==> src/rtl/rv_pkg.sv <==
// Shared RISC-V writeback definitions: data/register widths and the load funct3 encodings.
package rv_pkg;

  localparam int RV_XLEN    = 32;
  localparam int RV_RADDR_W = 5;

  typedef logic [RV_RADDR_W-1:0] reg_num_t;

  typedef enum logic [2:0] {
    F3_LB  = 3'b000,
    F3_LH  = 3'b001,
    F3_LW  = 3'b010,
    F3_LBU = 3'b100,
    F3_LHU = 3'b101
  } load_funct3_e;

endpackage

==> src/rtl/writeback_arbiter_load_align.sv <==
// Combinational load data aligner: selects byte/half/word by address offset and extends it.
module load_align
  import rv_pkg::*;
#(
  parameter int XLEN = RV_XLEN
) (
  input  logic [31:0]     data_i,
  input  logic [2:0]      funct3_i,
  input  logic [1:0]      addr_lo_i,
  output logic [XLEN-1:0] value_o,
  output logic            error_o
);

  logic [7:0]  byte_sel;
  logic [15:0] half_sel;

  assign byte_sel = data_i[{addr_lo_i, 3'b000} +: 8];
  assign half_sel = data_i[{addr_lo_i[1], 4'b0000} +: 16];

  always_comb begin
    value_o = '0;
    error_o = 1'b0;
    case (funct3_i)
      F3_LB:  value_o = XLEN'($signed(byte_sel));
      F3_LBU: value_o = XLEN'(byte_sel);
      F3_LH: begin
        value_o = XLEN'($signed(half_sel));
        error_o = addr_lo_i[0];
      end
      F3_LHU: begin
        value_o = XLEN'(half_sel);
        error_o = addr_lo_i[0];
      end
      F3_LW: begin
        value_o = XLEN'($signed(data_i));
        error_o = (addr_lo_i != 2'b00);
      end
      default: error_o = 1'b1;
    endcase
  end

endmodule

==> src/rtl/writeback_arbiter.sv <==
// Writeback arbiter: loads own the register file port; ALU results queue in a small FIFO
// and are exported as a busy mask for hazard detection.
module writeback_arbiter
  import rv_pkg::*;
#(
  parameter int XLEN      = RV_XLEN,
  parameter int RADDR_W   = RV_RADDR_W,
  parameter int ALU_DEPTH = 2
) (
  input  logic                  clk,
  input  logic                  rst,
  input  logic                  alu_valid,
  output logic                  alu_ready,
  input  logic [RADDR_W-1:0]    alu_rd,
  input  logic [XLEN-1:0]       alu_value,
  input  logic                  mem_valid,
  input  logic [RADDR_W-1:0]    mem_rd,
  input  logic [XLEN-1:0]       mem_data,
  input  logic [2:0]            mem_funct3,
  input  logic [1:0]            mem_addr_lo,
  output logic                  out_write_enable,
  output logic [RADDR_W-1:0]    out_write_number,
  output logic [XLEN-1:0]       out_write_value,
  output logic                  out_load_error,
  output logic [2**RADDR_W-1:0] out_busy_mask
);

  localparam int PTR_W = (ALU_DEPTH > 1) ? $clog2(ALU_DEPTH) : 1;
  localparam int CNT_W = PTR_W + 1;
  localparam int NREG  = 2**RADDR_W;

  // FIFO storage (no reset: only entries covered by count_q are ever read)
  logic [RADDR_W-1:0] fifo_rd_mem  [ALU_DEPTH];
  logic [XLEN-1:0]    fifo_val_mem [ALU_DEPTH];

  logic [PTR_W-1:0] head_q, head_d;
  logic [PTR_W-1:0] tail_q, tail_d;
  logic [CNT_W-1:0] count_q, count_d;

  logic               we_q, we_d;
  logic [RADDR_W-1:0] num_q, num_d;
  logic [XLEN-1:0]    val_q, val_d;
  logic               err_q, err_d;

  logic            accept;
  logic            alu_keep;
  logic            push;
  logic            pop;
  logic [XLEN-1:0] load_value;
  logic            load_error;

  load_align #(
    .XLEN(XLEN)
  ) u_load_align (
    .data_i   (mem_data[31:0]),
    .funct3_i (mem_funct3),
    .addr_lo_i(mem_addr_lo),
    .value_o  (load_value),
    .error_o  (load_error)
  );

  assign alu_ready = (count_q < CNT_W'(ALU_DEPTH));
  assign accept    = alu_valid && alu_ready;
  // x0 results are consumed here and never enter the queue
  assign alu_keep  = accept && (alu_rd != '0);

  always_comb begin
    push  = 1'b0;
    pop   = 1'b0;
    we_d  = 1'b0;
    num_d = '0;
    val_d = '0;
    err_d = 1'b0;
    if (mem_valid) begin
      we_d  = !load_error && (mem_rd != '0);
      num_d = mem_rd;
      val_d = load_value;
      err_d = load_error;
      push  = alu_keep;
    end else if (count_q != '0) begin
      pop   = 1'b1;
      we_d  = 1'b1;
      num_d = fifo_rd_mem[head_q];
      val_d = fifo_val_mem[head_q];
      push  = alu_keep;
    end else if (accept) begin
      we_d  = alu_keep;
      num_d = alu_rd;
      val_d = alu_value;
    end
  end

  always_comb begin
    head_d  = pop  ? head_q + 1'b1 : head_q;
    tail_d  = push ? tail_q + 1'b1 : tail_q;
    count_d = count_q + CNT_W'(push) - CNT_W'(pop);
  end

  always_ff @(posedge clk) begin
    if (rst) begin
      head_q  <= '0;
      tail_q  <= '0;
      count_q <= '0;
      we_q    <= 1'b0;
      num_q   <= '0;
      val_q   <= '0;
      err_q   <= 1'b0;
    end else begin
      head_q  <= head_d;
      tail_q  <= tail_d;
      count_q <= count_d;
      we_q    <= we_d;
      num_q   <= num_d;
      val_q   <= val_d;
      err_q   <= err_d;
    end
  end

  always_ff @(posedge clk) begin
    if (push) begin
      fifo_rd_mem[tail_q]  <= alu_rd;
      fifo_val_mem[tail_q] <= alu_value;
    end
  end

  logic [NREG-1:0] entry_mask [ALU_DEPTH];

  generate
    for (genvar gi = 0; gi < ALU_DEPTH; gi++) begin : g_busy
      logic [PTR_W-1:0] offset;
      logic             live;
      // An entry is live when its distance from head is inside the occupied count
      assign offset          = PTR_W'(gi) - head_q;
      assign live            = ({1'b0, offset} < count_q);
      assign entry_mask[gi]  = live ? (NREG'(1) << fifo_rd_mem[gi]) : '0;
    end
  endgenerate

  always_comb begin
    out_busy_mask = '0;
    for (int i = 0; i < ALU_DEPTH; i++) begin
      out_busy_mask = out_busy_mask | entry_mask[i];
    end
    out_busy_mask[0] = 1'b0;
  end

  assign out_write_enable = we_q;
  assign out_write_number = num_q;
  assign out_write_value  = val_q;
  assign out_load_error   = err_q;

endmodule

==> config.mk <==
export PLATFORM = ihp-sg13g2
export DESIGN_NAME = writeback_arbiter
export DESIGN_NICKNAME = d
export VERILOG_FILES = /design/src/rtl/rv_pkg.sv /design/src/rtl/writeback_arbiter_load_align.sv /design/src/rtl/writeback_arbiter.sv
export SDC_FILE = /design/constraint.sdc
export NUM_CORES = 1
export LEC_CHECK = 0
export ABC_CLOCK_PERIOD_IN_PS = 1200
export BUFFER_PORTS_ARGS = -buffer_cell sg13g2_buf_2
export CAP_MARGIN = 20
export CELL_PAD_IN_SITES_DETAIL_PLACEMENT = 0
export CELL_PAD_IN_SITES_GLOBAL_PLACEMENT = 1
export CORE_MARGIN = 20
export CORE_UTILIZATION = 45
export CTS_CLUSTER_DIAMETER = 50
export DETAILED_ROUTE_END_ITERATION = 7
export PLACE_DENSITY_LB_ADDON = 0.1
export SYNTH_ARGS = -nofsm -noshare
export SYNTH_HDL_FRONTEND = slang
export SYNTH_SLANG_ARGS = --single-unit
export TNS_END_PERCENT = 50
==> constraint.sdc <==
create_clock -name clk -period 1.2 [get_ports clk]
set_input_delay 0.06 -clock clk [delete_from_list [all_inputs] [get_ports clk]]
set_output_delay 0.06 -clock clk [all_outputs]
set_load 0.02 [all_outputs]
After elaboration in Yosys (flattened, before gate mapping)
Memories as Yosys holds them, arrays and structs flattened. A register that Yosys moved wholly into a read port is not among the register bits.
Cells that the tools add are included.
{"block": "totals", "memories": 2, "ram_bits": 74, "output_inout_bits": 72, "word_cells": 63, "inputBits": 83, "register_bits": 43}
{"name": "fifo_val_mem", "depth": 2, "word_bits": 32, "rd": 1, "rd_clocked_by_memory_dff": 1, "write_ports": 1, "line_no": "writeback_arbiter.sv:34", "text": "logic [XLEN-1:0] fifo_val_mem [ALU_DEPTH];"}
{"name": "fifo_rd_mem", "depth": 2, "word_bits": 5, "rd": 3, "rd_clocked_by_memory_dff": 1, "write_ports": 1, "line_no": "writeback_arbiter.sv:33", "text": "logic [RADDR_W-1:0] fifo_rd_mem [ALU_DEPTH];"}
{"block": "classes", "add_sub_neg": 6, "shift": 4, "n_lt_le_gt_ge": 3, "n_mux": 23, "n_eq_ne": 4, "n_bitwise": 2, "n_reduce_logical": 12}
{"cell": "$mux 32", "count": 5}
{"cell": "$pmux 32 s5", "count": 1}
{"cell": "$shl 1x5->32 const A", "count": 2}
{"cell": "$or 32x32->32", "count": 1}
{"cell": "$shiftx 32x6->16", "count": 1}
{"cell": "$shiftx 32x6->8", "count": 1}
{"cell": "$mux 5", "count": 3}
{"cell": "$mux 1", "count": 13}
{"cell": "$reduce_bool 5->1", "count": 2}
{"cell": "$eq 3x3->1 const B", "count": 2}
{"cell": "$reduce_or 2->1", "count": 3}
{"cell": "$lt 1x2->1", "count": 2}
{"cell": "$reduce_bool 2->1", "count": 2}
{"cell": "$eq 3x1->1 const B", "count": 1}
{"cell": "$eq 3x2->1 const B", "count": 1}
{"cell": "$logic_and 1x1->1", "count": 3}
{"cell": "$logic_not 3->1", "count": 1}
{"cell": "$pmux 1 s3", "count": 1}
{"cell": "$add 1x1->1 const B", "count": 2}
{"cell": "$add 2x1->2", "count": 1}
{"cell": "$lt 2x2->1 const B", "count": 1}
{"cell": "$sub 1x1->1 const A", "count": 2}
{"cell": "$sub 2x1->2", "count": 1}
{"cell": "$logic_not 1->1", "count": 1}
{"cell": "$not 1->1", "count": 1}

Depth between registers and ports, before layout
Gate-level depths: netlist (run 1).
{"block": "logic_depth", "ltp_word": 7, "mapped_depth": 8, "depth_no_buf": 5}

Hierarchy
From an unflattened synthesis (run 1), not the netlist that was laid out.
{"block": "unflattened", "cells_unflattened": 684, "area_unflattened_um2": 12163.5}
{"mod": "writeback_arbiter", "area_per_inst_um2": 10957.6, "cells_each": 562, "n_inst": 1, "seq_area_each_um2": 5780.7}
{"mod": "load_align", "area_per_inst_um2": 1205.9, "cells_each": 122, "n_inst": 1, "seq_area_each_um2": 0.0}

Least setup slack after synthesis (run 1)
OpenSTA, ideal clock, no wires.
{"block": "synth_timing", "path_type": "input-to-reg", "startpoint": "input alu_rd[3]", "endpoint": "memory fifo_val_mem[0][10] in the netlist's numbering", "arrival_time_ns": 0.936, "required_time_ns": 1.077, "slack_ns": 0.141, "path_buffers": 2, "stages": 7, "setup_time_ns": 0.123, "cell_sequence": "or4_1 > o21ai_1 > nor2_2 > nand2b_2 > buf_16 > buf_16 > mux2_2"}
{"block": "synth_via", "elab_chain_cells": 6}
{"item": "start: declaration", "line_no": "writeback_arbiter.sv:14", "text": "input logic [RADDR_W-1:0] alu_rd,"}
{"item": "$reduce_bool 5->1 *", "line_no": "writeback_arbiter.sv:65", "text": "assign alu_keep = accept && (alu_rd != '0);"}
{"item": "$logic_and 1x1->1 *", "line_no": "writeback_arbiter.sv:65"}
{"item": "$mux 1", "line_no": "writeback_arbiter.sv:80", "text": "end else if (count_q != '0) begin"}
{"item": "$mux 1 *", "line_no": "writeback_arbiter.sv:74", "text": "if (mem_valid) begin"}
{"item": "$mux 1 *", "line_no": "writeback_arbiter.sv:120", "text": "if (push) begin"}
{"item": "$mux 1 (implied by the code) *", "line_no": "writeback_arbiter.sv:122", "text": "fifo_val_mem[tail_q] <= alu_value;"}
{"item": "end: declaration", "line_no": "writeback_arbiter.sv:34"}
Every way passes the cells marked *; elsewhere a longest branch is shown, timed or not.

Worst setup path in the final report (run 1)
{"block": "layout_timing", "startpoint": "register head_q", "endpoint": "output out_busy_mask[12]"}
{"block": "layout_via", "elab_chain_cells": 4, "word_cells_on_any_way": 7, "cone_classes": "add/sub: 2; order compare: 2; mux: 2; bitwise: 1"}
{"item": "start: declaration", "line_no": "writeback_arbiter.sv:36", "text": "logic [PTR_W-1:0] head_q, head_d;"}
{"item": "start signal: assignment", "line_no": "writeback_arbiter.sv:101", "text": "head_q <= '0;"}
{"item": "start signal: assignment", "line_no": "writeback_arbiter.sv:109", "text": "head_q <= head_d;"}
{"item": "$sub 1x1->1", "line_no": "writeback_arbiter.sv:133", "text": "assign offset = PTR_W'(gi) - head_q;"}
{"item": "$lt 1x2->1", "line_no": "writeback_arbiter.sv:134", "text": "assign live = ({1'b0, offset} < count_q);"}
{"item": "$mux 32", "line_no": "writeback_arbiter.sv:135", "text": "assign entry_mask[gi] = live ? (NREG'(1) << fifo_rd_mem[gi]) : '0;"}
{"item": "$or 32x32->32 *", "line_no": "writeback_arbiter.sv:142", "text": "out_busy_mask = out_busy_mask | entry_mask[i];"}
{"item": "end: declaration", "line_no": "writeback_arbiter.sv:25", "text": "output logic [2**RADDR_W-1:0] out_busy_mask"}
Marked as above.

==> metrics.md, run 1 <==
| Metric | Value |
|---|---|
| Syn Area/Cell | 18.9 um2 |
| Initial core utilization | 0.470 |
| CTS tree | done |
| Reg2Reg Setup Slack | 0.05 ns |
| Antenna violations before repair | 0 |
| Detail Route Antenna Nets | 0 |
| Final Cycle Share | 1.14 |
| Failing checks | max-fanout violations, negative setup slack |
| Largest stage delay, worst path | 0.20 ns |
| Leak Pwr | 646 nW |
| Metal3 Use GR | 0.153 |
| Distinct cells, synth | 36 |
| Arrival @ worst endpoint | 1.31 ns |
| Crit. End Element | output pin |
| Maxcap violations | 0 |
| Final instance area | 0.0168 mm2 |
| Max rail drop VDD | 17.2 mV |
| Largest net degree at the start of global routing | 17 |
| Fmax achieved | 0.733 GHz |
| Vias in the first global route | 6246 |
| Delay-heaviest family, CP | simple AND/OR/NAND/NOR gates |
| Final Util | 0.675 |
| FF+latch area | 0.00579 mm2 |
| Yosys top cell area share | 0.493 |
| DP Area | 0.0139 mm2 |
| Area of the multi-input gates | 0.00517 mm2 |
| Metal4 usage in global routing | 0.00143 |
| Share of layout cells above drive strength 1 | 0.286 |
| Worst Hold Class | input port to flip-flop |
| Slew HR | 0.906 |
| Htree depth | 5 |
| Maximum root-to-sink buffer count | 3 |
| Most frequent cell after synthesis | dfrbpq_1 |
| Tap cells | 0 |
| Grt peak-use layer | Metal2 |
| DRC viols | 0 |
| Fin. Hold Viols | 0 |
| Wirelength per Cell | 28.2 um |
| Post-Syn Instances | 619 |
| Slew Limit Fails | 0 |
| Synthesis Warnings | 1 |
| R2r worst-path depth | 7 |
| GPL Wtd Cong | 0.541 |
| Ports | 155 |
| Status | finished, violations left |
| Post-synth top flop | dfrbpq_1 |
| Worst slew pin tran | 0.237 ns |
| Die area | 0.0406 mm2 |
| Hpwl dp | 22700 um |
| Kind of critical path | flip-flop to output pin |
| PD cells | 842 mW/mm2 |
| Max Clock Skew | 0.00515 ns |
| Ant. Diodes | 0 |
| Overflow after GRT | 0 |
| Rows | 41 |
| Hold Path Depth | 4 |
| Leading post-synthesis cells by cell area | dfrbpq_1 (49%), mux2_1 (15%), o21ai_1 (4.6%), a22oi_1 (4.2%), mux2_2 (3.4%) |
| Register bit total from synthesis | 118 |
| Clock buffer count from CTS | 49 |
| Levels on crit path | 7 |
| Port Buffers | 153 |
| Worst path slowest cell | dfrbpq_2 |
| First-pass GRT wire length | 44400 um |
| Period minus WS final | 1.37 ns |
| Sequential area share after synthesis | 0.493 |
| Final wirelength | 29500 um |
| Via Count | 5899 |
| Root buffer cell | buf_8 |
| Cell Chain, Critical Path | buf_1, a21oi_2, nor3_2, nor2b_2, nand3_1, o21ai_1, buf_2 |
| Vias per inst | 5.64 |
| Buf/Inv on CP | 2 |
| Worst-skew pair later-pin latency | 0.37 ns |
| Fill cells | 1208 |
| Startpoint types | flip-flop |
| Synthesized area | 0.0117 mm2 |
| Clk sink count | 118 |
| RSZ-0062 raised after global routing | true |
| GR Util Metal2 | 0.245 |
| Die Wd | 201 um |
| CP max FO | 4 |
| Yosys top cell by area | dfrbpq_1 |
| Top cells by count, synth | dfrbpq_1 (118), mux2_1 (99), o21ai_1 (59), a22oi_1 (45), nand2_1 (45) |
| Nets | 1121 |
| Clk pin slew, worst setup/hold paths | 0.02 ns |
| Synth-to-layout area growth | 43.5% |
| Max-fanout violation count | 1 |
| Die Y | 201 um |
| Setup ws final | -0.165 ns |
| Iteration-0 DRC Markers | 336 |
| Detailed Routing Iterations Pass 1 | 4 |
| # setup viols final | 31 |
| Core area | 0.0249 mm2 |
| Gr usage total | 0.0974 |
| Critical Path RT | 1.14 ns |
worst min-delay path, stage by stage:
cell,delay (ns)
buf_2,0.06
nand2b_1,0.05
a21o_1,0.11
o21ai_1,0.05
cells in the final DEF, fill, tap and decap left out, types with 2 or more instances in the layout:
master | Yosys | final
a21o_1 | 7 | 7
a21oi_1 | 28 | 27
a22oi_1 | 45 | 45
and2_1 | 3 | 3
buf_1 | 28 | 47
buf_16 | 6 | 16
buf_2 | 13 | 173
buf_4 | 1 | 13
buf_8 | 6 | 44
dfrbpq_1 | 118 | 113
dfrbpq_2 | 0 | 5
dlygate4sd3_1 | 0 | 61
inv_1 | 16 | 25
mux2_1 | 99 | 99
mux2_2 | 20 | 20
nand2_1 | 45 | 39
nand2_2 | 1 | 7
nand2b_1 | 17 | 16
nand2b_2 | 1 | 2
nand3_1 | 37 | 37
nand3b_1 | 4 | 4
nand4_1 | 4 | 4
nor2_1 | 15 | 11
nor2_2 | 3 | 7
nor2b_1 | 12 | 7
nor2b_2 | 0 | 5
nor3_1 | 4 | 2
nor3_2 | 1 | 3
o21ai_1 | 59 | 59
or2_1 | 16 | 16
tiehi | 1 | 118
xnor2_1 | 2 | 2
metrics by stage:
stage	setup TNS [ns]	hold slack, ns	power (mW)	cells	worst slack [ns]
floorplan	0	0.166	7.89	736	0.141
global placement	0	0.261	8.33	909	0.0188
detailed placement	0	0.257	8.40	909	0.0158
CTS	-3.45	0.000111	14.2	1035	-0.164
global route	-6.04	0.00550	14.7	1046	-0.235
finish	-3.49	0.0148	14.2	1046	-0.165
final cells by class:
class,instances,area share
multi-input cells,429,0.307
tie cells,119,0.0513
repair buffers,305,0.199
inverters,16,0.00528
flip-flops and latches,118,0.344
clock buffers,49,0.0894
clock inverters,10,0.00323
flip-flops by register name, summed over array words and instances (netlist names), named ones only:
register          count
fifo_val_mem         64
out_write_value      32
fifo_rd_mem          10
out_write_number      5
count_q               2
head_q                1
out_load_error        1
out_write_enable      1
tail_q                1
where the power goes:
part,internal (mW),switching (mW)
clock,3.97,1.61
combinational,1.06,0.816
sequential,6.38,0.340
layer usage:
metal / vias to the layer above / wire [um]
Metal3: 166 / 13100
Metal4: 0 / 1190
Metal1: 3015 / -
Metal2: 2718 / 15200
Metal5: - / 0
worst paths after layout:
kind / endpoint / from
worst min register to register: fifo_val_mem[1][27] / fifo_val_mem[1][27]
worst max-delay path: out_busy_mask[12] / head_q
worst max register to register: out_write_value[17] / count_q[0]
worst min-delay path: out_write_value[4] / mem_data[4]
what timing repair did:
item	4_1_cts	5_1_grt
endpoints found under the hold margin	111	0
setup buffers	6	11
setup endpoints to repair	31	89
gates resized for setup	22	28
gates cloned	0	0
pin swaps	10	7
hold buffers	61	0
kinds of logic (layout without fill, tap and decap cells):
family          after synthesis  count (layout)  share of synthesized area
other cells                   2             119                    0.00124
compound gates              140             140                      0.118
buf+inv                      70             380                     0.0714
simple gates                168             168                      0.127
flops                       118             118                      0.493
xor+xnor                      2               2                    0.00248
mux                         119             119                      0.187
(Power assumes the default switching activity.)
==> run 2, diff against run 1 <==
==> constraint.sdc (replaced) <==
create_clock -name clk -period 1.2 [get_ports clk]
set_input_delay 0.06 -clock clk [delete_from_list [all_inputs] [get_ports clk]]
set_output_delay 0.06 -clock clk [all_outputs]
set_load 0.05 [all_outputs]
==> metrics.md, run 2 (synthesis gave the netlist of run 1 again) <==
| Metric | Value |
|---|---|
| Setup crit start | head_q (unchanged) |
| Fill cells | 1153 (was 1208) |
| Antenna violations before repair | 0 (unchanged) |
| Hpwl dp | 22800 um (was 22700 um) |
| Vias per inst | 5.69 (was 5.64) |
| Kind of critical path | flip-flop to output pin (unchanged) |
| # setup viols final | 31 (unchanged) |
| Worst slew pin tran | 0.243 ns (was 0.237 ns) |
| Worst path slowest cell | dfrbpq_2 (unchanged) |
| Max Clock Skew | 0.00328 ns (was 0.00515 ns) |
| Vias in the first global route | 6232 (was 6246) |
| GR Util Metal2 | 0.238 (was 0.245) |
| Worst-skew pair later-pin latency | 0.37 ns (about the same) |
| DP Area | 0.0140 mm2 (was 0.0139 mm2) |
| Root buffer cell | buf_8 (unchanged) |
| Die Y | 201 um (unchanged) |
| Slew Limit Fails | 0 (unchanged) |
| Via Count | 5948 (was 5899) |
| Clock buffer count from CTS | 49 (unchanged) |
| Cell Chain, Critical Path | a21o_1, and3_1, nor2b_2, nand3_1, o21ai_1, buf_4 (was buf_1, a21oi_2, nor3_2, nor2b_2, nand3_1, o21ai_1, buf_2) |
| Iteration-0 DRC Markers | 442 (was 336) |
| Failing checks | max-fanout violations, negative setup slack (unchanged) |
| Status | finished, violations left (unchanged) |
| Comb pwr share | 0.140 (was 0.133) |
| R2r worst-path depth | 8 (was 7) |
| Critical Path RT | 1.14 ns (about the same) |
| Die Wd | 201 um (unchanged) |
| Core area | 0.0249 mm2 (unchanged) |
| P_int | 11.4 mW (about the same) |
| Leak Pwr | 652 nW (was 646 nW) |
| Buf/Inv on CP | 1 (was 2) |
| Gr usage total | 0.0971 (was 0.0974) |
| Metal4 usage in global routing | 0.00132 (was 0.00143) |
| CP max FO | 4 (unchanged) |
| Maxcap violations | 0 (unchanged) |
| Rows | 41 (unchanged) |
| Placed cells | 909 (unchanged) |
| Startpoint types | flip-flop (unchanged) |
| Slew HR | 0.903 (was 0.906) |
| Max-fanout violation count | 1 (unchanged) |
| Tap cells | 0 (unchanged) |
| Net Sw Power | 2.87 mW (was 2.76 mW) |
| Clk pin slew, worst setup/hold paths | 0.02 ns (about the same) |
| Largest register FFs | 64 (unchanged) |
| Period minus WS final | 1.44 ns (was 1.37 ns) |
| Sw Share | 0.201 (was 0.195) |
| Final Cycle Share | 1.20 (was 1.14) |
| Reg2Reg Setup Slack | 0.06 ns (was 0.05 ns) |
| Worst Hold Class | input port to flip-flop (unchanged) |
| Initial core utilization | 0.470 (unchanged) |
| Nets | 1120 (was 1121) |
| Detailed Routing Iterations Pass 1 | 5 (was 4) |
| Arrival @ worst endpoint | 1.38 ns (was 1.31 ns) |
| Metal3 Use GR | 0.158 (was 0.153) |
| Seq pwr share | 0.471 (was 0.474) |
| Setup ws final | -0.242 ns (was -0.165 ns) |
| Die area | 0.0406 mm2 (unchanged) |
| GPL Wtd Cong | 0.545 (was 0.541) |
| Area of the multi-input gates | 0.00516 mm2 (was 0.00517 mm2) |
| Final wirelength | 29700 um (was 29500 um) |
| Fin. Hold Viols | 0 (unchanged) |
| DRC viols | 0 (unchanged) |
| Worst R2R Start | count_q[1] (was count_q[0]) |
| Ports | 155 (unchanged) |
| First-pass GRT wire length | 44200 um (was 44400 um) |
| Grt peak-use layer | Metal2 (unchanged) |
| Ant. Diodes | 0 (unchanged) |
| Detail Route Antenna Nets | 0 (unchanged) |
| Largest net degree at the start of global routing | 17 (unchanged) |
| Largest stage delay, worst path | 0.22 ns (was 0.20 ns) |
| Fmax achieved | 0.694 GHz (was 0.733 GHz) |
| Delay-heaviest family, CP | simple AND/OR/NAND/NOR gates (unchanged) |
| Synth-to-layout area growth | 44.7% (was 43.5%) |
| Largest reg by FF count | fifo_val_mem (unchanged) |
| Setup crit end | out_busy_mask[13] (was out_busy_mask[12]) |
| Levels on crit path | 6 (was 7) |
| Port Buffers | 153 (unchanged) |
| CTS tree | done (unchanged) |
| RSZ-0062 raised after global routing | true (unchanged) |
| Share of layout cells above drive strength 1 | 0.278 (was 0.286) |
| Htree depth | 5 (unchanged) |
| Clk sink count | 118 (unchanged) |
| PD cells | 842 mW/mm2 (about the same) |
| Pre-CTS setup slack | 0.0210 ns (was 0.0158 ns) |
| Post-Layout Cell Count | 1045 (was 1046) |
| Max rail drop VDD | 12.8 mV (was 17.2 mV) |
| Maximum root-to-sink buffer count | 3 (unchanged) |
| Most frequent cells in the layout | buf_2 (142), tiehi (118), dfrbpq_1 (114), mux2_1 (99), dlygate4sd3_1 (63) (was buf_2 (173), tiehi (118), dfrbpq_1 (113), mux2_1 (99), dlygate4sd3_1 (61)) |
| Commonest non-fill, non-tap cell in the layout | buf_2 (unchanged) |
| Wirelength per Cell | 28.4 um (was 28.2 um) |
| Worst flop-to-flop path endpoint | out_write_value[31] (was out_write_value[17]) |
| Final instance area | 0.0170 mm2 (was 0.0168 mm2) |
| FF+latch area | 0.00579 mm2 (about the same) |
| Overflow after GRT | 0 (unchanged) |
| Crit. End Element | output pin (unchanged) |
| Clock network power share | 0.389 (was 0.393) |
-- run 2: layout make-up --
| type | instances | share of cell area |
|---|---|---|
| Tie cell | 119 | 0.0509 |
| Clock buffer | 49 | 0.0887 |
| Inverter | 16 | 0.00524 |
| Clock inverter | 10 | 0.00321 |
| Sequential cell | 118 | 0.341 |
| Timing Repair Buffer | 304 | 0.207 |
| Multi-Input combinational cell | 429 | 0.304 |
-- run 2: power groups by stage --
stage / Combinational [mW] / Clock [mW] / Sequential (mW)
finish: 1.99 / 5.56 / 6.73
global route: 2.15 / 5.80 / 6.80
CTS: 1.97 / 5.57 / 6.73
detailed placement: 1.79 / 0 / 6.75
global placement: 1.75 / 0 / 6.71
floorplan: 1.27 / 0 / 6.74
-- run 2: worst min-delay path by stage --
| stage | cells after the start | end | start | slack [ns] |
|---|---|---|---|---|
| floorplan | 2 | out_write_number[3] | mem_rd[3] | 0.17 |
| global placement | 3 | out_write_number[3] | mem_rd[3] | 0.26 |
| detailed placement | 3 | out_write_number[3] | mem_rd[3] | 0.26 |
| CTS | 4 | out_load_error | mem_funct3[1] | 0.0007 |
| global route | 4 | out_write_value[0] | mem_data[0] | 0.002 |
| finish | 4 | out_write_value[6] | mem_data[6] | 0.01 |
-- run 2: stage by stage --
step / power [mW] / TNS, ns / util / hold WS [ns]
2_1_floorplan: 8.00 / 0 / - / 0.166
3_3_place_gp: 8.46 / 0 / 0.560 / 0.256
3_5_place_dp: 8.54 / 0 / 0.560 / 0.258
4_1_cts: 14.3 / -4.66 / 0.676 / 0.000744
5_1_grt: 14.8 / -8.51 / 0.681 / 0.00178
6_report: 14.3 / -5.20 / 0.681 / 0.0130
-- run 2: timing repair --
action,in CTS,in global routing
setup buffers,6,8
setup endpoints to repair,31,78
pin swaps,9,7
resized for setup,54,14
hold endpoints to repair,111,0
hold buffers,63,0
-- run 2: worst min-delay path: cells and delay by family --
kind                   cells  cell delay [ns]
AOI/OAI and AO/OA          2             0.17
buffers and inverters      1             0.06
and+or+nand+nor            1             0.05
-- run 2: routing by layer --
| layer | wire [um] | vias up |
|---|---|---|
| Metal4 | 1110 | 3 |
| Metal3 | 13400 | 207 |
| Metal5 | 15 | - |
| Metal1 | - | 3018 |
| Metal2 | 15200 | 2720 |
